This run uses the ASAP7 PDK with modified .lib files. The gates' delay, capacitance and power values were changed, so the results differ from those of the original ASAP7. The other PDK files (.lef, .gds, wire RC) are unchanged.

==> src/rtl/turbo_itl_sched.sv <==
// turbo_itl_sched: PB job FIFO and launch sequencer for the turbo_rx
// interleaver/deinterleaver datapath (start/feed/wait/gap per job).
module turbo_itl_sched #(
   parameter int unsigned FIFO_DEPTH  = 4,
   parameter int unsigned GAP_CYC     = 5,
   parameter int unsigned TIMEOUT_CYC = 4096
) (
   input  logic                        clk,
   input  logic                        n_rst,
   input  logic                        job_valid,
   output logic                        job_ready,
   input  logic [11:0]                 job_len,
   input  logic [11:0]                 job_offset,
   input  logic                        job_mode,
   output logic                        tr_start,
   output logic                        tr_din_vld,
   output logic [11:0]                 tr_pb_len,
   output logic [11:0]                 tr_pb_offset,
   output logic                        tr_mod_int_dint,
   input  logic                        tr_dout_vld,
   output logic                        done,
   output logic                        err,
   output logic [1:0]                  err_code,
   output logic                        busy,
   output logic [$clog2(FIFO_DEPTH):0] fifo_level
);

   localparam int unsigned AW = $clog2(FIFO_DEPTH);
   localparam int unsigned LW = AW + 1;
   localparam int unsigned TW = $clog2(TIMEOUT_CYC + 1);
   localparam int unsigned GW = $clog2(GAP_CYC + 1);

   typedef enum logic [2:0] {
      S_IDLE,
      S_LOAD,
      S_FEED,
      S_WAIT,
      S_GAP
   } state_t;

   typedef struct packed {
      logic        mode;
      logic [11:0] offset;
      logic [11:0] len;
   } job_t;

   job_t          fifo_mem [FIFO_DEPTH];
   logic [AW-1:0] wr_ptr;
   logic [AW-1:0] rd_ptr;
   logic          push;
   logic          pop;
   job_t          head;
   logic          len_ok;

   state_t        state;
   logic [9:0]    beats;
   logic [9:0]    feed_cnt;
   logic [9:0]    out_cnt;
   logic [9:0]    out_cnt_nxt;
   logic [TW-1:0] wait_cnt;
   logic [GW-1:0] gap_cnt;

   assign job_ready = (fifo_level != LW'(FIFO_DEPTH));
   assign push      = job_valid & job_ready;
   assign pop       = (state == S_LOAD);
   assign head      = fifo_mem[rd_ptr];
   assign len_ok    = (head.len != 12'd0) && (head.len[1:0] == 2'b00);
   assign busy      = (state != S_IDLE);

   always_ff @(posedge clk) begin
      if (push)
         fifo_mem[wr_ptr] <= '{mode: job_mode, offset: job_offset, len: job_len};
   end

   always_ff @(posedge clk or negedge n_rst) begin
      if (!n_rst) begin
         wr_ptr     <= '0;
         rd_ptr     <= '0;
         fifo_level <= '0;
      end else begin
         if (push)
            wr_ptr <= wr_ptr + AW'(1);
         if (pop)
            rd_ptr <= rd_ptr + AW'(1);
         case ({push, pop})
            2'b10:   fifo_level <= fifo_level + LW'(1);
            2'b01:   fifo_level <= fifo_level - LW'(1);
            default: fifo_level <= fifo_level;
         endcase
      end
   end

   // Output beats count from the first FEED cycle and saturate at beats.
   always_comb begin
      out_cnt_nxt = out_cnt;
      if (((state == S_FEED) || (state == S_WAIT)) && tr_dout_vld && (out_cnt != beats))
         out_cnt_nxt = out_cnt + 10'd1;
   end

   always_ff @(posedge clk or negedge n_rst) begin
      if (!n_rst) begin
         state           <= S_IDLE;
         beats           <= '0;
         feed_cnt        <= '0;
         out_cnt         <= '0;
         wait_cnt        <= '0;
         gap_cnt         <= '0;
         tr_start        <= 1'b0;
         tr_din_vld      <= 1'b0;
         tr_pb_len       <= '0;
         tr_pb_offset    <= '0;
         tr_mod_int_dint <= 1'b0;
         done            <= 1'b0;
         err             <= 1'b0;
         err_code        <= '0;
      end else begin
         done     <= 1'b0;
         err      <= 1'b0;
         err_code <= '0;
         out_cnt  <= out_cnt_nxt;
         case (state)
            S_IDLE: begin
               if ((fifo_level != '0) || push)
                  state <= S_LOAD;
            end
            S_LOAD: begin
               tr_pb_len       <= head.len;
               tr_pb_offset    <= head.offset;
               tr_mod_int_dint <= head.mode;
               if (!len_ok) begin
                  err      <= 1'b1;
                  err_code <= 2'b01;
                  state    <= S_IDLE;
               end else begin
                  beats      <= head.len[11:2];
                  feed_cnt   <= head.len[11:2];
                  out_cnt    <= '0;
                  tr_start   <= 1'b1;
                  tr_din_vld <= 1'b1;
                  state      <= S_FEED;
               end
            end
            S_FEED: begin
               tr_start <= 1'b0;
               if (feed_cnt == 10'd1) begin
                  tr_din_vld <= 1'b0;
                  wait_cnt   <= '0;
                  state      <= S_WAIT;
               end else begin
                  feed_cnt <= feed_cnt - 10'd1;
               end
            end
            S_WAIT: begin
               if (out_cnt_nxt == beats) begin
                  done    <= 1'b1;
                  gap_cnt <= '0;
                  state   <= S_GAP;
               end else if (wait_cnt == TW'(TIMEOUT_CYC - 1)) begin
                  err      <= 1'b1;
                  err_code <= 2'b10;
                  gap_cnt  <= '0;
                  state    <= S_GAP;
               end else begin
                  wait_cnt <= wait_cnt + TW'(1);
               end
            end
            // done/err land in the first GAP cycle; GAP_CYC quiet cycles follow it,
            // giving the next tr_start GAP_CYC+3 cycles after done.
            S_GAP: begin
               if (gap_cnt == GW'(GAP_CYC))
                  state <= S_IDLE;
               else
                  gap_cnt <= gap_cnt + GW'(1);
            end
            default: state <= S_IDLE;
         endcase
      end
   end

endmodule

==> config.mk <==
export PLATFORM = asap7
export DESIGN_NAME = turbo_itl_sched
export DESIGN_NICKNAME = d
export VERILOG_FILES = /design/src/rtl/turbo_itl_sched.sv
export SDC_FILE = /design/constraint.sdc
export NUM_CORES = 1
export LEC_CHECK = 0
export ABC_AREA = 0
export BC_NLDM_LIB_FILES = /design/modified/asap7sc7p5t_AO_RVT_FF_nldm_211120.lib /design/modified/asap7sc7p5t_INVBUF_RVT_FF_nldm_220122.lib /design/modified/asap7sc7p5t_OA_RVT_FF_nldm_211120.lib /design/modified/asap7sc7p5t_SIMPLE_RVT_FF_nldm_211120.lib /design/modified/asap7sc7p5t_SEQ_RVT_FF_nldm_220123.lib
export BUFFER_PORTS_ARGS = -buffer_cell BUFx4_ASAP7_75t_R
export CAP_MARGIN = 20
export CORE_ASPECT_RATIO = 1.2
export CORE_MARGIN = 1
export CORE_UTILIZATION = 65
export CORNER = BC
export DETAILED_ROUTE_END_ITERATION = 12
export GPL_ROUTABILITY_DRIVEN = 0
export PLACE_DENSITY = 0.94
export SYNTH_ARGS = -nofsm -noshare
export SYNTH_HDL_FRONTEND = slang
export SYNTH_SLANG_ARGS = --single-unit
==> constraint.sdc <==
# times in ps, capacitances in fF
create_clock -name clk -period 450 [get_ports clk]
set_clock_uncertainty 5 [all_clocks]
set_input_delay 90 -clock clk [delete_from_list [all_inputs] [get_ports clk]]
set_output_delay 90 -clock clk [all_outputs]
set_load 1 [all_outputs]
==> asap7_excerpts/config.mk <==
# Some lines of asap7/config.mk
# A value set with ?= is a default, which the design's own settings replace.
export DONT_USE_CELLS          = *x1p*_ASAP7* *xp*_ASAP7*
export DONT_USE_CELLS          += SDF* ICG*
export IO_PLACER_H             ?= M4
export IO_PLACER_V             ?= M5
export MIN_ROUTING_LAYER       ?= M2
export MIN_CLK_ROUTING_LAYER   ?= M4
export MAX_ROUTING_LAYER       ?= M7
==> asap7_excerpts/tech.lef <==
# Some lines of asap7/lef/asap7_tech_1x_201209.lef
LAYER M2
  TYPE ROUTING ;
  DIRECTION HORIZONTAL ;
  WIDTH 0.018 ;
  PITCH 0.045 0.036 ;
END M2
LAYER M3
  TYPE ROUTING ;
  DIRECTION VERTICAL ;
  PITCH 0.036 ;
  WIDTH 0.018 ;
END M3
LAYER M4
  TYPE ROUTING ;
  DIRECTION HORIZONTAL ;
  PITCH 0.048 ;
  WIDTH 0.024 ;
END M4
LAYER M5
  TYPE ROUTING ;
  DIRECTION VERTICAL ;
  PITCH 0.048 ;
  WIDTH 0.024 ;
END M5
LAYER M6
  TYPE ROUTING ;
  DIRECTION HORIZONTAL ;
  PITCH 0.064 ;
  WIDTH 0.032 ;
END M6
LAYER M7
  TYPE ROUTING ;
  DIRECTION VERTICAL ;
  PITCH 0.064 ;
  WIDTH 0.032 ;
  TYPE ROUTING ;
  DIRECTION VERTICAL ;
END M7
# Some lines of asap7/lef/asap7sc7p5t_28_R_1x_220121a.lef
SITE asap7sc7p5t
  CLASS CORE ;
  SIZE 0.054 BY 0.270 ;
END asap7sc7p5t
==> asap7_excerpts/setRC.tcl <==
# Some lines of asap7/setRC.tcl
# kohm/um and fF/um, for estimates until the routed wires are extracted.
set_layer_rc -layer M2 -resistance 4.62311E-02 -capacitance 1.84542E-01
set_layer_rc -layer M3 -resistance 3.63251E-02 -capacitance 1.53955E-01
set_layer_rc -layer M4 -resistance 2.03083E-02 -capacitance 1.89434E-01
set_layer_rc -layer M5 -resistance 1.93005E-02 -capacitance 1.71593E-01
set_layer_rc -layer M6 -resistance 1.18619E-02 -capacitance 1.76146E-01
set_layer_rc -layer M7 -resistance 1.25311E-02 -capacitance 1.47030E-01
set_wire_rc -signal -resistance 3.23151E-02 -capacitance 1.73323E-01
set_wire_rc -clock -resistance 5.13971E-02 -capacitance 1.44549E-01
==> asap7_excerpts/modified/cells.lib <==
/* modified .lib (not the original values) */
/* Excerpt of the modified library that the flow read. It holds, for a selection of cell families,
   the type with the most total area after synthesis of the first run. It also covers part of the
   worst setup path after layout of the first run. Some of that path's arcs have their delay table,
   with only the index points near the path's slews and loads. Where several tables fit an arc's
   edges, the slowest sets its delay; tables that set no delay on this path are left out. Further
   tables are examples, with their first few index points only. All files have the units and
   conditions of the first. Everything else is left out. */
/* /design/modified/asap7sc7p5t_AO_RVT_FF_nldm_211120.lib (modified) */
library (asap7sc7p5t_AO_RVT_FF_nldm_211120) {
  delay_model : table_lookup;
  capacitive_load_unit (1,ff);
  leakage_power_unit : "1pW";
  time_unit : "1ps";
  voltage_unit : "1V";
  input_threshold_pct_fall : 50;
  input_threshold_pct_rise : 50;
  nom_voltage : 0.77;
  output_threshold_pct_fall : 50;
  output_threshold_pct_rise : 50;
  slew_lower_threshold_pct_fall : 10;
  slew_lower_threshold_pct_rise : 10;
  slew_upper_threshold_pct_fall : 90;
  slew_upper_threshold_pct_rise : 90;
  lu_table_template (delay_template_7x7_x1) {
    variable_1 : input_net_transition;
    variable_2 : total_output_net_capacitance;
  }
  power_lut_template (power_template_7x7_x1) {
    variable_1 : input_transition_time;
    variable_2 : total_output_net_capacitance;
  }
  cell (AO21x1_ASAP7_75t_R) {
    area : 0.08748;
    leakage_power () {
      value : 108.26;
    }
    pin (Y) {
      direction : output;
      function : "(A1 * A2) + (B)";
      timing () {
        related_pin : "B";
        timing_sense : positive_unate;
        timing_type : combinational;
        when : "(!A1 * A2)";
        cell_fall (delay_template_7x7_x1) {
          index_1 ("5, 10, 20");
          index_2 ("2.88, 5.76");
          values ( \
            "17.1883, 22.8611", \
            "18.0946, 23.7761", \
            "19.8438, 25.528" \
          );
        }
      }
      internal_power () {
        related_pin : "B";
        when : "(!A1 * !A2)";
        rise_power (power_template_7x7_x1) {
          index_1 ("5, 10");
          index_2 ("0.72, 1.44, 2.88");
          values ( \
            "0.150721, 0.157812, 0.163961", \
            "0.143484, 0.149319, 0.155683" \
          );
        }
      }
    }
    pin (A1) {
      direction : input;
      capacitance : 0.632408;
      rise_capacitance : 0.632408;
      fall_capacitance : 0.623829;
    }
    pin (A2) {
      direction : input;
      capacitance : 0.646856;
      rise_capacitance : 0.646856;
      fall_capacitance : 0.646681;
    }
    pin (B) {
      direction : input;
      capacitance : 0.647152;
      rise_capacitance : 0.639354;
      fall_capacitance : 0.647152;
    }
  }
}
/* /design/modified/asap7sc7p5t_INVBUF_RVT_FF_nldm_220122.lib (modified) */
library (asap7sc7p5t_INVBUF_RVT_FF_nldm_211120) {
  lu_table_template (delay_template_7x7_x1) {
    variable_1 : input_net_transition;
    variable_2 : total_output_net_capacitance;
  }
  cell (BUFx2_ASAP7_75t_R) {
    area : 0.0729;
    leakage_power () {
      value : 148.733;
    }
    pin (Y) {
      direction : output;
      function : "A";
    }
    pin (A) {
      direction : input;
      capacitance : 0.571272;
      rise_capacitance : 0.571272;
      fall_capacitance : 0.570939;
    }
  }
  cell (BUFx6f_ASAP7_75t_R) {
    area : 0.1458;
    pin (Y) {
      direction : output;
      function : "A";
      timing () {
        related_pin : "A";
        timing_sense : positive_unate;
        timing_type : combinational;
        cell_rise (delay_template_7x7_x1) {
          index_1 ("80, 160, 320");
          index_2 ("23.04, 46.08, 92.16");
          values ( \
            "28.6111, 37.4255, 55.1751", \
            "33.6836, 42.5935, 60.2343", \
            "39.7871, 48.7172, 66.1267" \
          );
        }
      }
    }
    pin (A) {
      direction : input;
      capacitance : 1.31983;
      rise_capacitance : 1.31983;
      fall_capacitance : 1.31632;
    }
  }
  cell (INVx1_ASAP7_75t_R) {
    area : 0.04374;
    leakage_power () {
      value : 38.8133;
    }
    pin (Y) {
      direction : output;
      function : "!A";
      timing () {
        related_pin : "A";
        timing_sense : negative_unate;
        timing_type : combinational;
        cell_rise (delay_template_7x7_x1) {
          index_1 ("5, 10");
          index_2 ("0.72, 1.44, 2.88");
          values ( \
            "3.29476, 4.54755, 7.0007", \
            "4.23236, 5.61434, 8.05645" \
          );
        }
      }
    }
    pin (A) {
      direction : input;
      capacitance : 0.799948;
      rise_capacitance : 0.799903;
      fall_capacitance : 0.799948;
    }
  }
}
/* /design/modified/asap7sc7p5t_OA_RVT_FF_nldm_211120.lib (modified) */
library (asap7sc7p5t_OA_RVT_FF_nldm_211120) {
  lu_table_template (delay_template_7x7_x1) {
    variable_1 : input_net_transition;
    variable_2 : total_output_net_capacitance;
  }
  cell (OA211x2_ASAP7_75t_R) {
    area : 0.11664;
    leakage_power () {
      value : 109.87;
    }
    pin (Y) {
      direction : output;
      function : "(A1 * B * C) + (A2 * B * C)";
      timing () {
        related_pin : "A2";
        timing_sense : positive_unate;
        timing_type : combinational;
        cell_fall (delay_template_7x7_x1) {
          index_1 ("10, 20");
          index_2 ("5.76, 11.52");
          values ( \
            "32.4401, 40.5431", \
            "35.6001, 43.7031" \
          );
        }
      }
      timing () {
        related_pin : "B";
        timing_sense : positive_unate;
        timing_type : combinational;
        when : "(A1 * A2 * C)";
        cell_fall (delay_template_7x7_x1) {
          index_1 ("5, 10, 20, 40, 80");
          index_2 ("1.44, 2.88");
          values ( \
            "26.8494, 29.8723", \
            "28.5122, 31.5316", \
            "31.7963, 34.82", \
            "39.1044, 42.0942", \
            "51.1173, 54.3378" \
          );
        }
      }
    }
    pin (A1) {
      direction : input;
      capacitance : 0.573636;
      rise_capacitance : 0.568837;
      fall_capacitance : 0.573636;
    }
    pin (A2) {
      direction : input;
      capacitance : 0.604644;
      rise_capacitance : 0.604271;
      fall_capacitance : 0.604644;
    }
    pin (B) {
      direction : input;
      capacitance : 0.463238;
      rise_capacitance : 0.463238;
      fall_capacitance : 0.456108;
    }
    pin (C) {
      direction : input;
      capacitance : 0.474097;
      rise_capacitance : 0.474097;
      fall_capacitance : 0.465491;
    }
  }
}
/* /design/modified/asap7sc7p5t_SIMPLE_RVT_FF_nldm_211120.lib (modified) */
library (asap7sc7p5t_SIMPLE_RVT_FF_nldm_250407) {
  lu_table_template (delay_template_7x7) {
    variable_1 : input_net_transition;
    variable_2 : total_output_net_capacitance;
  }
  power_lut_template (power_template_7x7) {
    variable_1 : input_transition_time;
    variable_2 : total_output_net_capacitance;
  }
  cell (AND2x2_ASAP7_75t_R) {
    area : 0.08748;
    cell_leakage_power : 111.495;
    leakage_power () {
      value : 111.495;
    }
    pin (Y) {
      direction : output;
      function : "(A * B)";
      timing () {
        related_pin : "A";
        timing_sense : positive_unate;
        timing_type : combinational;
        cell_rise (delay_template_7x7) {
          index_1 ("5, 10");
          index_2 ("1.44, 2.88, 5.76");
          values ( \
            "16.5656, 19.4021, 24.2951", \
            "17.6713, 20.5051, 25.3917" \
          );
        }
      }
    }
    pin (A) {
      direction : input;
      capacitance : 0.576838;
      rise_capacitance : 0.576838;
      fall_capacitance : 0.565321;
    }
    pin (B) {
      direction : input;
      capacitance : 0.588551;
      rise_capacitance : 0.587662;
      fall_capacitance : 0.588551;
    }
  }
  cell (NAND2x1_ASAP7_75t_R) {
    area : 0.08748;
    cell_leakage_power : 86.1669;
    leakage_power () {
      value : 86.1669;
    }
    pin (Y) {
      direction : output;
      function : "(!A) + (!B)";
      timing () {
        related_pin : "B";
        timing_sense : negative_unate;
        timing_type : combinational;
        cell_fall (delay_template_7x7) {
          index_1 ("20, 40, 80");
          index_2 ("0.72, 1.44");
          values ( \
            "5.94591, 7.86735", \
            "7.12094, 9.69954", \
            "8.289, 11.6203" \
          );
        }
      }
    }
    pin (A) {
      direction : input;
      capacitance : 0.981872;
      rise_capacitance : 0.981872;
      fall_capacitance : 0.951232;
    }
    pin (B) {
      direction : input;
      capacitance : 0.9833;
      rise_capacitance : 0.981835;
      fall_capacitance : 0.9833;
    }
  }
  cell (NOR2x1_ASAP7_75t_R) {
    area : 0.08748;
    cell_leakage_power : 44.9554;
    leakage_power () {
      value : 44.9554;
    }
    pin (Y) {
      direction : output;
      function : "(!A * !B)";
      timing () {
        related_pin : "A";
        timing_sense : negative_unate;
        timing_type : combinational;
        cell_rise (delay_template_7x7) {
          index_1 ("5, 10");
          index_2 ("0.72, 1.44");
          values ( \
            "5.69748, 7.28375", \
            "6.72087, 8.35777" \
          );
        }
      }
      internal_power () {
        related_pin : "B";
        rise_power (power_template_7x7) {
          index_1 ("5, 10, 20");
          index_2 ("0.72, 1.44");
          values ( \
            "0.716816, 0.733381", \
            "0.698398, 0.712136", \
            "0.695143, 0.702114" \
          );
        }
      }
    }
    pin (A) {
      direction : input;
      capacitance : 0.947813;
      rise_capacitance : 0.915893;
      fall_capacitance : 0.947813;
    }
    pin (B) {
      direction : input;
      capacitance : 0.960645;
      rise_capacitance : 0.960645;
      fall_capacitance : 0.95894;
    }
  }
  cell (OR2x2_ASAP7_75t_R) {
    area : 0.08748;
    pin (Y) {
      direction : output;
      function : "(A) + (B)";
      timing () {
        related_pin : "B";
        timing_sense : positive_unate;
        timing_type : combinational;
        cell_fall (delay_template_7x7) {
          index_1 ("10, 20, 40");
          index_2 ("1.44, 2.88, 5.76");
          values ( \
            "16.8299, 19.1589, 23.0536", \
            "19.7077, 22.0237, 25.9272", \
            "24.088, 26.4885, 30.4636" \
          );
        }
      }
    }
    pin (A) {
      direction : input;
      capacitance : 0.57986;
      rise_capacitance : 0.567126;
      fall_capacitance : 0.57986;
    }
    pin (B) {
      direction : input;
      capacitance : 0.577762;
      rise_capacitance : 0.577762;
      fall_capacitance : 0.577186;
    }
  }
  cell (OR3x1_ASAP7_75t_R) {
    area : 0.08748;
    cell_leakage_power : 119.403;
    leakage_power () {
      value : 119.403;
    }
    pin (Y) {
      direction : output;
      function : "(A) + (B) + (C)";
    }
    pin (A) {
      direction : input;
      capacitance : 0.660232;
      rise_capacitance : 0.660232;
      fall_capacitance : 0.658992;
    }
    pin (B) {
      direction : input;
      capacitance : 0.619319;
      rise_capacitance : 0.607475;
      fall_capacitance : 0.619319;
    }
    pin (C) {
      direction : input;
      capacitance : 0.652731;
      rise_capacitance : 0.639495;
      fall_capacitance : 0.652731;
    }
  }
  cell (TIEHIx1_ASAP7_75t_R) {
    area : 0.04374;
    cell_leakage_power : 1.08106;
    leakage_power () {
      value : 1.08106;
    }
    pin (H) {
      direction : output;
      function : "1";
    }
  }
  cell (XNOR2x2_ASAP7_75t_R) {
    area : 0.16038;
    cell_leakage_power : 191.413;
    leakage_power () {
      value : 191.413;
    }
    pin (Y) {
      direction : output;
      function : "(A * B) + (!A * !B)";
      timing () {
        related_pin : "A";
        timing_sense : non_unate;
        timing_type : combinational;
        cell_rise (delay_template_7x7) {
          index_1 ("5, 10, 20");
          index_2 ("1.44, 2.88, 5.76");
          values ( \
            "17.2103, 19.0922, 22.471", \
            "18.1693, 20.0557, 23.4311", \
            "19.8477, 21.7317, 25.1158" \
          );
        }
      }
    }
    pin (A) {
      direction : input;
      capacitance : 1.43938;
      rise_capacitance : 1.43085;
      fall_capacitance : 1.43938;
    }
    pin (B) {
      direction : input;
      capacitance : 1.34907;
      rise_capacitance : 1.34907;
      fall_capacitance : 1.22123;
    }
  }
}
/* /design/modified/asap7sc7p5t_SEQ_RVT_FF_nldm_220123.lib (modified) */
library (asap7sc7p5t_SEQ_RVT_FF_nldm_220123) {
  lu_table_template (delay_template_7x7) {
    variable_1 : input_net_transition;
    variable_2 : total_output_net_capacitance;
  }
  power_lut_template (passive_power_template_7x1) {
    variable_1 : input_transition_time;
  }
  cell (DFFASRHQNx1_ASAP7_75t_R) {
    area : 0.37908;
    leakage_power () {
      value : 236.432;
    }
    pin (QN) {
      direction : output;
      function : "IQN";
      timing () {
        related_pin : "CLK";
        timing_sense : non_unate;
        timing_type : rising_edge;
        cell_rise (delay_template_7x7) {
          index_1 ("10, 20, 40");
          index_2 ("11.52, 23.04, 46.08");
          values ( \
            "54.0269, 76.4507, 120.772", \
            "56.0011, 78.4254, 122.756", \
            "58.8634, 81.3016, 125.561" \
          );
        }
      }
    }
    pin (CLK) {
      direction : input;
      capacitance : 0.639003;
      rise_capacitance : 0.639003;
      fall_capacitance : 0.638757;
      internal_power () {
        when : "(!D * !RESETN * !SETN * !QN)";
        rise_power (passive_power_template_7x1) {
          index_1 ("5, 10");
          values ( \
            "0.357915, 0.352736" \
          );
        }
      }
    }
    pin (D) {
      direction : input;
      capacitance : 0.791755;
      rise_capacitance : 0.791755;
      fall_capacitance : 0.788049;
    }
    pin (RESETN) {
      direction : input;
      capacitance : 1.01969;
      rise_capacitance : 1.01969;
      fall_capacitance : 1.01638;
    }
    pin (SETN) {
      direction : input;
      capacitance : 1.47886;
      rise_capacitance : 1.47588;
      fall_capacitance : 1.47886;
    }
    ff (IQN,IQNN) {
      clear : "!SETN";
      clocked_on : "CLK";
      next_state : "!D";
      preset : "!RESETN";
    }
  }
}
# results with the modified .lib
* Yosys cells after proc, flatten, opt, wreduce, memory -nomap -nowiden
Memories as Yosys holds them, arrays and structs flattened. Index checks and enable logic that the tools add are counted.
Word-level totals: register bits 87, memory bits (writable) 100, input port bits 29, output and inout bits 36, logic and storage cells 107, memories 1
Memory list:
- fifo_mem | depth 4, width 25, read ports 1, clocked after memory_dff 0, write ports 1, RTL line 47 | job_t fifo_mem [FIFO_DEPTH];
Operators by class: add/sub/neg operators 8, eq/ne operators 21, multiplexer cells 38, bitwise logic cells 1, reductions and logical operators 21
Operator list (number):
- $mux W10 | 5
- $mux W13 | 3
- $pmux W13 S2 | 1
- $mux W3 | 8
- $pmux W10 S2 | 1
- $pmux W3 S5 | 1
- $add A13 B1 Y13 const B | 1
- $eq A13 B12 Y1 const B | 1
- $ne A2 B2 Y1 const B | 6
- $pmux W3 S2 | 2
- $reduce_bool A12 Y1 | 1
- $add A10 B1 Y10 const B | 1
- $eq A10 B1 Y1 const B | 1
- $eq A10 B10 Y1 | 1
- $mux W1 | 10
- $ne A10 B10 Y1 | 1
- $sub A10 B1 Y10 const B | 1
- $reduce_and A3 Y1 | 3
- $reduce_and A4 Y1 | 2
- $reduce_bool A2 Y1 | 4
- $add A3 B1 Y3 const B | 2
- $eq A3 B2 Y1 const B | 2
- $eq A3 B3 Y1 const B | 2
- $mux W2 | 3
- 17 further kinds | 26

* Logic depth before layout (Yosys ltp)
Gate-level depths: netlist of the first run.
depth after elaboration 8, depth in mapped cells 13, mapped depth without buffers 8

* Least setup slack after synthesis of the first run
OpenSTA, ideal clock, no wires.
path kind in2reg, start input port tr_dout_vld, end register wait_cnt[11], setup time 10.7 ps, arrival 287.0 ps, required time 434.3 ps, slack 147.3 ps, stages on the path 9, buffers on the path 2, path through AND3x1 BUFx3 AND5x2 AO31x2 AND5x1 AND4x1 BUFx4f AO21x1 OA22x2
Between the ends: longest elaborated chain between the ends 6
RTL lines:
- start, declared | RTL line 20 | input logic tr_dout_vld,
- $logic_and A1 B1 Y1 (2 in a row) | RTL line 96 | if (((state == S_FEED) || (state == S_WAIT)) && tr_dout_vld && (out_cnt != beats))
- $mux W10 | RTL line 96
- $eq A10 B10 Y1 | RTL line 154 | if (out_cnt_nxt == beats) begin
- $ne A2 B2 Y1 (no source line)
- $reduce_and A4 Y1 (no source line)
- end signal, assigned | RTL line 164 | wait_cnt <= wait_cnt + TW'(1);
- end, declared | RTL line 60 | logic [TW-1:0] wait_cnt;
No other way between the ends. A chain may end at the register's enable or synchronous reset.

* Worst setup path after layout of the first run
start register rd_ptr[0], end register feed_cnt[2]
Between the ends: longest elaborated chain between the ends 5, elaborated cells on any way between the ends 8, those cells by class eq/ne (1); mux (2); reduce/logical (4); memory (1)
RTL lines:
- start, declared | RTL line 49 | logic [AW-1:0] rd_ptr;
- start signal, assigned | RTL line 84 | rd_ptr <= rd_ptr + AW'(1);
- $mem_v2 Z4 W25 *
- $reduce_bool A12 Y1 / $logic_not A2 Y1 (equally long branches) | RTL line 67 | assign len_ok = (head.len != 12'd0) && (head.len[1:0] == 2'b00);
- $logic_and A1 B1 Y1 | RTL line 67
- $ne A2 B1 Y1 (no source line)
- $reduce_and A3 Y1 (no source line)
- end signal, assigned | RTL line 136 | feed_cnt <= head.len[11:2];
- end signal, assigned | RTL line 150 | feed_cnt <= feed_cnt - 10'd1;
- end, declared | RTL line 57 | logic [9:0] feed_cnt;
Mark *: on every way between the ends. The rest lies on a longest branch, timed or not. The select of a mux whose other input is x is not followed.

* Cells and area after synthesis of the first run, for the excerpt's cell types
Instances and area:
- DFFASRHQNx1 | number 87, area 32.980 µm²
- AO21x1 | number 166, area 14.522 µm²
- NOR2x1 | number 126, area 11.022 µm²
- INVx1 | number 115, area 5.030 µm²
- NAND2x1 | number 49, area 4.287 µm²
- OA211x2 | number 32, area 3.732 µm²
- BUFx2 | number 51, area 3.718 µm²
- AND2x2 | number 38, area 3.324 µm²
- OR3x1 | number 33, area 2.887 µm²
- XNOR2x2 | number 14, area 2.245 µm²
- OR2x2 | number 20, area 1.750 µm²
- BUFx6f | number 4, area 0.583 µm²
- TIEHIx1 | number 1, area 0.044 µm²
- types not in the excerpt (29) | number 292, area 53.071 µm²
- total | number 1028, area 139.195 µm²

* Worst setup path after layout of the first run, arc by arc
Loads are pin plus wire capacitance. Wire resistance can move a delay away from a plain table lookup.
Start of the path: path kind reg2reg, launch clock arrival 53.5 ps
Arcs:
- DFFASRHQNx1 | arc CLK -> QN, transitions rise -> rise, input wire delay 0.0 ps, slew at the input 12.8 ps, load 23.20 fF, arc delay 75.9 ps, arrival at the output 129.5 ps
- BUFx6f | arc A -> Y, transitions rise -> rise, input wire delay 2.4 ps, slew at the input 110.6 ps, load 24.11 fF, arc delay 28.7 ps, arrival at the output 160.6 ps
- NAND2x1 | arc B -> Y, transitions rise -> fall, input wire delay 5.0 ps, slew at the input 30.7 ps, load 0.53 fF, arc delay 6.0 ps, arrival at the output 171.5 ps
- OA211x2 | arc B -> Y, transitions fall -> fall, input wire delay 0.0 ps, slew at the input 7.8 ps, load 0.69 fF, arc delay 26.2 ps, arrival at the output 197.8 ps
- AO21x1 | arc B -> Y, transitions fall -> fall, input wire delay 0.0 ps, slew at the input 9.8 ps, load 3.62 fF, arc delay 19.4 ps, arrival at the output 217.2 ps
- OR4x1 | arc D -> Y, transitions fall -> fall, input wire delay 0.2 ps, slew at the input 18.4 ps, load 1.76 fF, arc delay 29.8 ps, arrival at the output 247.2 ps
- OA211x2 | arc A2 -> Y, transitions fall -> fall, input wire delay 0.2 ps, slew at the input 14.9 ps, load 8.78 fF, arc delay 37.4 ps, arrival at the output 284.8 ps
- OR2x2 | arc A -> Y, transitions fall -> fall, input wire delay 1.0 ps, slew at the input 33.0 ps, load 21.34 fF, arc delay 44.5 ps, arrival at the output 330.3 ps
- OA211x2 | arc B -> Y, transitions fall -> fall, input wire delay 1.7 ps, slew at the input 58.0 ps, load 0.60 fF, arc delay 42.7 ps, arrival at the output 374.7 ps
- OR2x2 | arc B -> Y, transitions fall -> fall, input wire delay 0.0 ps, slew at the input 10.4 ps, load 0.89 fF, arc delay 16.0 ps, arrival at the output 390.8 ps
End of the path: arrival 390.8 ps, required time 493.8 ps, slack 103.0 ps

# results with the modified .lib
==> metrics.yaml, run 1 <==
synthesis:
  synth.area.top_cells: "DFFASRHQNx1, DFFHQNx1, AO21x1"
  netlist_area_sq_um: 139
  ys_seq_area_share_pct: 44.6
  synth_top_area_cell: "DFFASRHQNx1"
  synth.distinct_cells: 42
  synth_top_area_share_pct: 23.7
  yosysMostFrequentCell: "AO21x1"
  synth_ff_type: "DFFHQNx1"
  synth_area_per_cell_sq_um: 0.135
  syn_inst: 1028
  ys_ff_latch: 187
  synthTopCellsByCount: "AO21x1, NOR2x1, INVx1"
  yosysWarnings: 1
  synth-async-reset-ratio_pct: 46.5
clock_tree:
  cts.repair.resized: 0
  cts_tree: "built"
  path_clk_slew_ps: 14
  clk_latency_ps: 56
  cts_buffer_depth: 2
  htree_levels: 4
  cts.hold.buffers_added: 0
  root_buffer: "BUFx4"
  cts_setup_buffers: 0
  cts_sinks: 187
  cts_buffers: 17
setup_path:
  crit_chain: "BUFx6f > NAND2x1 > OA211x2 > AO21x1 > OR4x1 > OA211x2 > OR2x2 > OA211x2 > OR2x2"
  worst-path-buf-inv: 1
  setup.worst_path.start_class: "register"
  regToRegStartpoint: "rd_ptr[0]"
  crit_path_max_fanout: 27
  end_kind: "register"
  rrSetupSlack_ps: 103
  path_delay_family: "compound AO/OA/AOI/OAI gates"
  worst-path-stages: 9
  crit_start: "rd_ptr[0]"
  cpPeakStageDelay_ps: 76
  r2r_cells: 9
  worstReg2RegEnd: "feed_cnt[2]"
  required_ps: 494
  slowest_stage: "DFFASRHQNx1"
  endpoint: "feed_cnt[2]"
  crit_path_frequent_cell: "OA211x2"
  worstSetupPathType: "reg2reg"
  cp_data_arrival_time_ps: 391
job:
  drv_cap: 0
place:
  dp_hpwl_um: 1730
  io_buffers: 64
  dp.cells: 1244
  place_area_sq_um: 149
die:
  die_w_um: 15.4
  die_h_um: 18.0
  coreArea_sq_um: 212
  ioPinCount: 65
  dieArea_sq_um: 277
  start_util_pct: 65.8
  fp-row-count: 59
global_routing:
  grt_max_degree: 88
  grtUsagem2_pct: 25.5
  grt_util_m4_pct: 2.39
  gr-usage-all-layers_pct: 11.5
  busiest_layer: "M3"
  gr-usage-m3_pct: 25.5
  grt_pass1_vias: 8655
  grt-ovfl-total: 0
  grt_pass1_wl_um: 4160
drt:
  avgRoutedWirePerCell_um: 2.01
  drcViolationCount: 0
  dr.pass1.iters: 4
  vias: 9351
  totalWireLength_um: 2560
  vias_per_cell: 7.33
  first_iter_violations: 285
  antenna_left: 0
power_and_ir_drop:
  power_density_nw_per_um2: 26700
  leakagePower_nw: 108
  ir_worst_vdd_uv: 7200
sta:
  setup_tns_ps: 0
  finalSetupViolCount: 0
  post-route-period-util_pct: 77.1
  rsz0062_at_grt: "no"
  fmax_mhz: 2880
  tightest_slew_ps: 231
  relSlewSlack_pct: 27.7
  drv_slew: 0
  period_needed_ps: 347
  final_hold_viol_count: 0
worst_hold_path:
  holdCritPathClass: "reg2reg"
finish:
  fin_cells: 1276
  design_area_sq_um: 156
  area_growth_syn_to_layout_pct: 11.8
  n_fill_cell: 906
  final_layout_size_suffix_gt1_share_pct: 23.5
  num_antenna_cells: 0
  final_nets: 1174
run_status:
  status: "completed"
stage by stage:
| stage | hold WS, ps | setup slack (ps) | utilization, % | power [mW] |
|---|---|---|---|---|
| after floorplan | 22.9 | 147 | - | 3.21 |
| after global placement | 24.4 | 104 | 70.3 | 3.42 |
| after detailed placement | 24.2 | 101 | 70.3 | 3.45 |
| after CTS | 24.3 | 108 | 73.5 | 4.15 |
| after global routing | 25.8 | 97.0 | 73.5 | 4.25 |
| final | 25.1 | 103 | 73.5 | 4.15 |
cells in the final DEF, fill, tap and decap left out, types with 4 or more instances in the layout:
cell type    count
DFFASRHQNx1     87
XNOR2x2         14
OA21x2          30
AND2x2          38
AND3x1          26
AND4x1          11
BUFx4           65
BUFx3           10
TIEHIx1         87
AO21x1         166
AO221x1         15
AND5x1          10
OR4x1           12
INVx1          115
OR2x2           20
OAI21x1         13
BUFx10          16
NOR2x1         126
AOI22x1          4
NOR3x1           5
OR3x1           33
AOI211x1         8
AOI21x1          7
AO22x1           5
XOR2x2          11
OA211x2         32
DFFHQNx1       100
NAND2x1         49
layout make-up:
class,count,area [sq um],share of cell area (%)
multi-input combinational,662,66.8,43.0
sequential,187,62.1,39.9
timing repair buffer,75,7.55,4.86
inverter,115,5.03,3.23
clock buffer,19,4.24,2.73
tie,87,3.81,2.45
tap,118,3.44,2.21
clock inverter,13,2.51,1.61
cell families (layout without fill, tap and decap cells):
kind of cell | count (synthesis) | in the layout | share of synthesized area (%)
AND/OR/NAND/NOR | 345 | 345 | 23.0
AO/OA/AOI/OAI | 292 | 292 | 22.1
flip-flops | 187 | 187 | 44.6
buffers and inverters | 178 | 222 | 7.31
XOR/XNOR | 25 | 25 | 2.88
other | 1 | 87 | 0.0314
sequential cells by signal (all words and copies together), names as in the netlist, 2 cells and up:
register,flops
fifo_mem,100
state,3
beats,10
wait_cnt,13
tr_pb_len,12
gap_cnt,3
err_code,2
feed_cnt,10
wr_ptr,2
fifo_level,3
tr_pb_offset,12
rd_ptr,2
out_cnt,10
per-layer routing:
metal  up-vias  wire [um]  part of all wire [%]
M7           -          0                     0
M6           0          0                     0
M5           0         58                   2.3
M4          68        256                    10
M3         614       1400                    55
M2        5052        848                    33
M1        3617          -                     -
where the power goes:
part / switching (mW) / internal, mW / leakage (nW) / total, mW
combinational: 0.862 / 1.16 / 67.9 / 2.02
sequential: 0.266 / 1.17 / 31.4 / 1.44
clock: 0.320 / 0.373 / 8.63 / 0.692
total: 1.45 / 2.70 / 108 / 4.15
worst min-delay path by stage:
stage / cells past startpoint / endpoint / slack [ps] / startpoint
6_report: 1 / tr_din_vld / 25 / tr_din_vld
5_1_grt: 1 / tr_din_vld / 26 / tr_din_vld
4_1_cts: 1 / tr_din_vld / 24 / tr_din_vld
3_5_place_dp: 1 / tr_din_vld / 24 / tr_din_vld
3_3_place_gp: 1 / tr_din_vld / 24 / tr_din_vld
2_1_floorplan: 1 / tr_din_vld / 23 / tr_din_vld
Power figures use the tool's default switching activity.
==> inputs of run 2 (changes only) <==
Settings changed: CORE_UTILIZATION 65 to 55, PLACE_DENSITY 0.94 to 0.86.
Clock period 450 ps to 290 ps, I/O delays scaled along.
# results with the modified .lib
==> run 2 against run 1 <==
- fmax increased by 22%
- first-iteration DRC count rose by 19%
- clock-buffer cell count is 1 higher
- setup slack worse by 97 ps
- non-clock buffer count rose by 44
- combinational power rose by 64%
- utilization is 9.9 points lower
==> metrics.yaml, run 2 (synthesis gave the netlist of run 1 again) <==
global_routing:
  grt_pass1_wl_um: 4160  # about the same
  grt_max_degree: 66  # was 88
  grt-ovfl-total: 0  # unchanged
  grt_pass1_vias: 8700  # was 8655
  gr-usage-all-layers_pct: 9.95  # was 11.5%
drt:
  antenna_left: 0  # unchanged
  dr.pass1.iters: 4  # unchanged
  dr_wl_m4_um: 230  # was 256 um
  totalWireLength_um: 2540  # was 2560 um
  avgRoutedWirePerCell_um: 1.91  # was 2.01 um
  vias: 9422  # was 9351
  drcViolationCount: 0  # unchanged
  vias_per_cell: 7.08  # was 7.33
  wl_m2_um: 895  # was 848 um
  wl_m3_um: 1350  # was 1400 um
  first_iter_violations: 338  # was 285
sta:
  relSlewSlack_pct: 54.9  # was 27.7%
  rsz0062_at_grt: "no"  # unchanged
  fmax_mhz: 3520  # was 2880 MHz
  setup_tns_ps: 0  # unchanged
  period_needed_ps: 284  # was 347 ps
  post-route-period-util_pct: 98.0  # was 77.1%
  finalSetupViolCount: 0  # unchanged
  tightest_slew_ps: 144  # was 231 ps
  drv_slew: 0  # unchanged
  hold_ws_ps: 14.3  # was 25.1 ps
  final_hold_viol_count: 0  # unchanged
setup_path:
  crit_path_frequent_cell: "OR4x2"  # was OA211x2
  worstSetupPathType: "reg2reg"  # unchanged
  crit_path_max_fanout: 13  # was 27
  setup.worst_path.start_class: "register"  # unchanged
  path_delay_family: "simple AND/OR/NAND/NOR gates"  # was compound AO/OA/AOI/OAI gates
  end_kind: "register"  # unchanged
  worst-path-buf-inv: 1  # unchanged
  slowest_stage: "OR4x2"  # was DFFASRHQNx1
  required_ps: 334  # was 494 ps
  cp_data_arrival_time_ps: 328  # was 391 ps
  cpPeakStageDelay_ps: 44  # was 76 ps
  crit_chain: "XOR2x2 > OR4x2 > OR3x2 > OA211x2 > OR2x2 > OR4x2 > BUFx3 > AND3x1 > OA22x2"  # was BUFx6f > NAND2x1 > OA211x2 > AO21x1 > OR4x1 > OA211x2 > OR2x2 > OA211x2 > OR2x2
die:
  ioPinCount: 65  # unchanged
  die_w_um: 16.5  # was 15.4 um
  coreArea_sq_um: 250  # was 212 sq um
  die_h_um: 19.4  # was 18.0 um
  start_util_pct: 55.7  # was 65.8%
  dieArea_sq_um: 321  # was 277 sq um
  fp-row-count: 64  # was 59
clock_tree:
  root_buffer: "BUFx4"  # unchanged
  clk_latency_ps: 56  # about the same
  htree_levels: 4  # unchanged
  cts.hold.buffers_added: 0  # unchanged
  cts_sinks: 187  # unchanged
  cts_tree: "built"  # unchanged
  cts_buffer_depth: 2  # unchanged
  cts_buffers: 17  # unchanged
  path_clk_slew_ps: 16  # was 14 ps
  cts.repair.resized: 0  # unchanged
  cts_setup_buffers: 0  # unchanged
finish:
  area_growth_syn_to_layout_pct: 14.4  # was 11.8%
  reg_top3: "fifo_mem (100), wait_cnt (13)"  # unchanged
  final_common_cell: "AO21x1"  # unchanged
  final_nets: 1218  # was 1174
  top_register: "fifo_mem"  # unchanged
  n_fill_cell: 1221  # was 906
  largest_reg_flops: 100  # unchanged
  final_layout_size_suffix_gt1_share_pct: 26.3  # was 23.5%
  final_cell_mix: "AO21x1, NOR2x1, INVx1"  # unchanged
  num_antenna_cells: 0  # unchanged
  utilization_pct: 63.7  # was 73.5%
run_status:
  status: "completed"  # unchanged
power_and_ir_drop:
  power_density_nw_per_um2: 40400  # was 26700 nW/um^2
  leakagePower_nw: 116  # was 108 nW
  ir_worst_vdd_uv: 10700  # was 7200 uV
  p_total_mw: 6.44  # was 4.15 mW
job:
  drv_cap: 0  # unchanged
place:
  io_buffers: 64  # unchanged
  dp_hpwl_um: 1800  # was 1730 um
worst_hold_path:
  holdCritPathClass: "in2reg"  # was reg2reg
==> run 2: cell count changes in the layout (fill, tap and decap cells not counted), moves of 2 or more <==
| cell | before | now |
|---|---|---|
| BUFx24 | 2 | 0 |
| BUFx3 | 10 | 46 |
| BUFx5 | 0 | 2 |
| BUFx6f | 1 | 9 |
| CKINVDCx8 | 3 | 0 |
| INVx6 | 2 | 0 |
==> run 2: final timing paths <==
check	cells after the start	slack, ps	startpoint	endpoint
max	9	6	out_cnt[2]	wait_cnt[11]
min	2	14	job_len[3]	fifo_mem[0][3]
max reg2reg	9	6	out_cnt[2]	wait_cnt[11]
min reg2reg	1	26	tr_din_vld	tr_din_vld
max in group asynchronous	2	186	n_rst	beats[1]
min in group asynchronous	1	24	n_rst	out_cnt[9]
==> run 2: layer usage <==
metal / GRT usage [%] / vias to the layer above / part of all wire, %
M1: - / 3705 / -
M2: 22.6 / 5141 / 35
M3: 20.9 / 510 / 53
M4: 2.47 / 66 / 9.1
M5: 2.54 / 0 / 2.6
M6: 0 / 0 / 0
M7: 0 / - / 0
==> run 2: metrics by stage <==
stage / cells / worst slack (ps) / cell area [sq um]
after floorplan: 1114 / 17.2 / 143
after global placement: 1298 / 5.64 / 153
after detailed placement: 1298 / 3.01 / 153
after CTS: 1330 / 9.75 / 159
after global routing: 1330 / 1.29 / 159
final: 1330 / 5.66 / 159
==> run 2: final cells by class <==
type / count / area [sq um] / area share, %
Clock inverter: 12 / 2.10 / 1.32
Timing Repair Buffer: 119 / 11.9 / 7.46
Sequential cell: 187 / 62.1 / 39.0
Inverter: 115 / 5.03 / 3.16
Clock buffer: 20 / 3.67 / 2.31
Multi-Input combinational cell: 662 / 66.8 / 42.0
Tap cell: 128 / 3.73 / 2.34
Tie cell: 87 / 3.81 / 2.39
==> run 2: report_power, final <==
| group | total (mW) | internal, mW | switching [mW] |
|---|---|---|---|
| clock network | 0.945 | 0.482 | 0.463 |
| logic | 3.31 | 1.91 | 1.41 |
| registers | 2.18 | 1.82 | 0.357 |
==> run 2: worst reg2reg max path: cells and delay by family, from the launching register on <==
family / cells / stage delay (ps)
DFF: 1 / 39
and+or+nand+nor: 5 / 137
AOI/OAI and AO/OA: 2 / 53
xor gates and xnor gates: 1 / 22
buffers and inverters: 1 / 24
==> inputs of run 3 (changes only) <==
Settings changed: REMOVE_ABC_BUFFERS set to 1.
# results with the modified .lib
==> run 3 against run 2 <==
- sequential power about the same
- first-iteration DRC count down 48%
- setup slack worse by 0.96 ps
- global-route usage down 0.25 points
- cell area down 0.16%
- routed wire length up 0.79%
- utilization down 0.10 points
- non-clock buffer count down 2
- via count up 0.91%
- cell count down 0.15%
- critical endpoint is now gap_cnt[1]
- largest power group unchanged
- highest routed layer is now M7
==> metrics.yaml, run 3 (synthesis gave the netlist of run 1 again) <==
clock_tree:
  clk_latency_ps: 56  # about the same
  path_clk_slew_ps: 16  # about the same
  root_buffer: "BUFx4"  # unchanged
  htree_levels: 4  # unchanged
  cts_tree: "built"  # unchanged
  cts.hold.buffers_added: 0  # unchanged
  cts_buffer_depth: 2  # unchanged
  cts_sinks: 187  # unchanged
  cts_buffers: 17  # unchanged
finish:
  area_growth_syn_to_layout_pct: 14.2  # was 14.4%
  final_layout_size_suffix_gt1_share_pct: 26.2  # was 26.3%
  num_antenna_cells: 0  # unchanged
  reg_top3: "fifo_mem (100), wait_cnt (13)"  # unchanged
  final_nets: 1216  # was 1218
  n_fill_cell: 1246  # was 1221
  top_register: "fifo_mem"  # unchanged
  final_common_cell: "AO21x1"  # unchanged
  final_cell_mix: "AO21x1, NOR2x1, INVx1"  # unchanged
  largest_reg_flops: 100  # unchanged
die:
  fp-row-count: 64  # unchanged
  start_util_pct: 55.7  # unchanged
  ioPinCount: 65  # unchanged
  coreArea_sq_um: 250  # unchanged
  dieArea_sq_um: 321  # unchanged
  die_w_um: 16.5  # unchanged
  die_h_um: 19.4  # unchanged
power_and_ir_drop:
  p_total_mw: 6.49  # was 6.44 mW
  power_density_nw_per_um2: 40800  # was 40400 nW/um^2
  leakagePower_nw: 115  # was 116 nW
  ir_worst_vdd_uv: 10800  # was 10700 uV
setup_path:
  crit_path_max_fanout: 12  # was 13
  rrSetupSlack_ps: 5  # was 6 ps
  worstSetupPathType: "reg2reg"  # unchanged
  r2r_cells: 9  # unchanged
  cp_data_arrival_time_ps: 329  # was 328 ps
  regToRegStartpoint: "out_cnt[0]"  # was out_cnt[2]
  crit_start: "out_cnt[0]"  # was out_cnt[2]
  end_kind: "register"  # unchanged
  required_ps: 334  # about the same
  worstReg2RegEnd: "gap_cnt[1]"  # was wait_cnt[11]
  setup.worst_path.start_class: "register"  # unchanged
  endpoint: "gap_cnt[1]"  # was wait_cnt[11]
sta:
  drv_slew: 0  # unchanged
  hold_ws_ps: 14.0  # was 14.3 ps
  post-route-period-util_pct: 98.4  # was 98.0%
  tightest_slew_ps: 95.7  # was 144 ps
  final_hold_viol_count: 0  # unchanged
  finalSetupViolCount: 0  # unchanged
  rsz0062_at_grt: "no"  # unchanged
  period_needed_ps: 285  # was 284 ps
  setup_tns_ps: 0  # unchanged
  fmax_mhz: 3500  # was 3520 MHz
  relSlewSlack_pct: 70.1  # was 54.9%
drt:
  drcViolationCount: 0  # unchanged
  dr.pass1.iters: 4  # unchanged
  vias_per_cell: 7.16  # was 7.08
  avgRoutedWirePerCell_um: 1.93  # was 1.91 um
  totalWireLength_um: 2560  # was 2540 um
  first_iter_violations: 177  # was 338
  antenna_left: 0  # unchanged
  vias: 9508  # was 9422
global_routing:
  grt-ovfl-total: 0  # unchanged
  grt_pass1_wl_um: 4080  # was 4160 um
  gr-usage-all-layers_pct: 9.69  # was 9.95%
  grt_pass1_vias: 8840  # was 8700
  grt_max_degree: 48  # was 66
place:
  dp_hpwl_um: 1820  # was 1800 um
  io_buffers: 64  # unchanged
run_status:
  status: "completed"  # unchanged
worst_hold_path:
  holdCritPathClass: "in2reg"  # unchanged
job:
  drv_cap: 0  # unchanged
## run 3: cell count changes in the layout (fill, tap and decap cells not counted), sizes merged
cell and delta:
CKINVDC -2
## run 3: where the power goes
group	switching [mW]	leakage, nW	total, mW	internal (mW)
registers	0.362	31.4	2.19	1.82
logic	1.39	76.3	3.31	1.92
clock network	0.438	7.72	0.987	0.549
total	2.19	115	6.49	4.29
## run 3: final cells by class
type	count	area [sq um]	share of cell area (%)
clock inverters	10	1.28	0.807
flip-flops and latches	187	62.1	39.1
multi-input cells	662	66.9	42.1
repair buffers	117	11.8	7.41
tie cells	87	3.81	2.39
well taps	128	3.73	2.35
inverters	115	5.03	3.17
clock buffers	22	4.29	2.70
## run 3: worst min-delay path by stage
stage                        from              end  slack (ps)  cells past startpoint
floorplan              tr_din_vld       tr_din_vld          23                      1
global placement       tr_din_vld       tr_din_vld          26                      1
detailed placement     tr_din_vld       tr_din_vld          27                      1
global route        job_offset[5]  fifo_mem[1][17]          13                      2
CTS                 job_offset[5]  fifo_mem[3][17]          15                      2
finish              job_offset[8]  fifo_mem[3][20]          14                      2
## run 3: repair_timing
item,4_1_cts,5_1_grt
endpoints found under the hold margin,0,0
gates resized for setup,0,3
setup endpoints to repair,0,20
setup buffers,0,6
## run 3: layer usage
metal  global-route usage (%)  wire [um]  part of all wire, %
M3                       21.5       1400                   55
M7                          0          1                0.039
M6                          0          0                    0
M4                       2.54        218                  8.5
M5                       2.05         49                  1.9
M2                       20.8        888                   35
## run 3: metrics by stage
step / cells / cell area [sq um] / setup WS (ps) / utilization, %
2_1_floorplan: 1051 / 138 / -102 / -
3_3_place_gp: 1290 / 153 / 7.20 / 61.1
3_5_place_dp: 1290 / 153 / 5.88 / 61.1
4_1_cts: 1322 / 158 / 4.33 / 63.3
5_1_grt: 1328 / 159 / 1.86 / 63.5
6_report: 1328 / 159 / 4.69 / 63.5
## run 3: critical path: stages, from the launching register on
cell and delay [ps]:
DFFASRHQNx1 43, XOR2x2 21, OR4x2 28, OR3x2 32
OA211x2 34, OR2x2 16, OR4x2 42, BUFx3 20
AO31x2 15, OA22x2 20
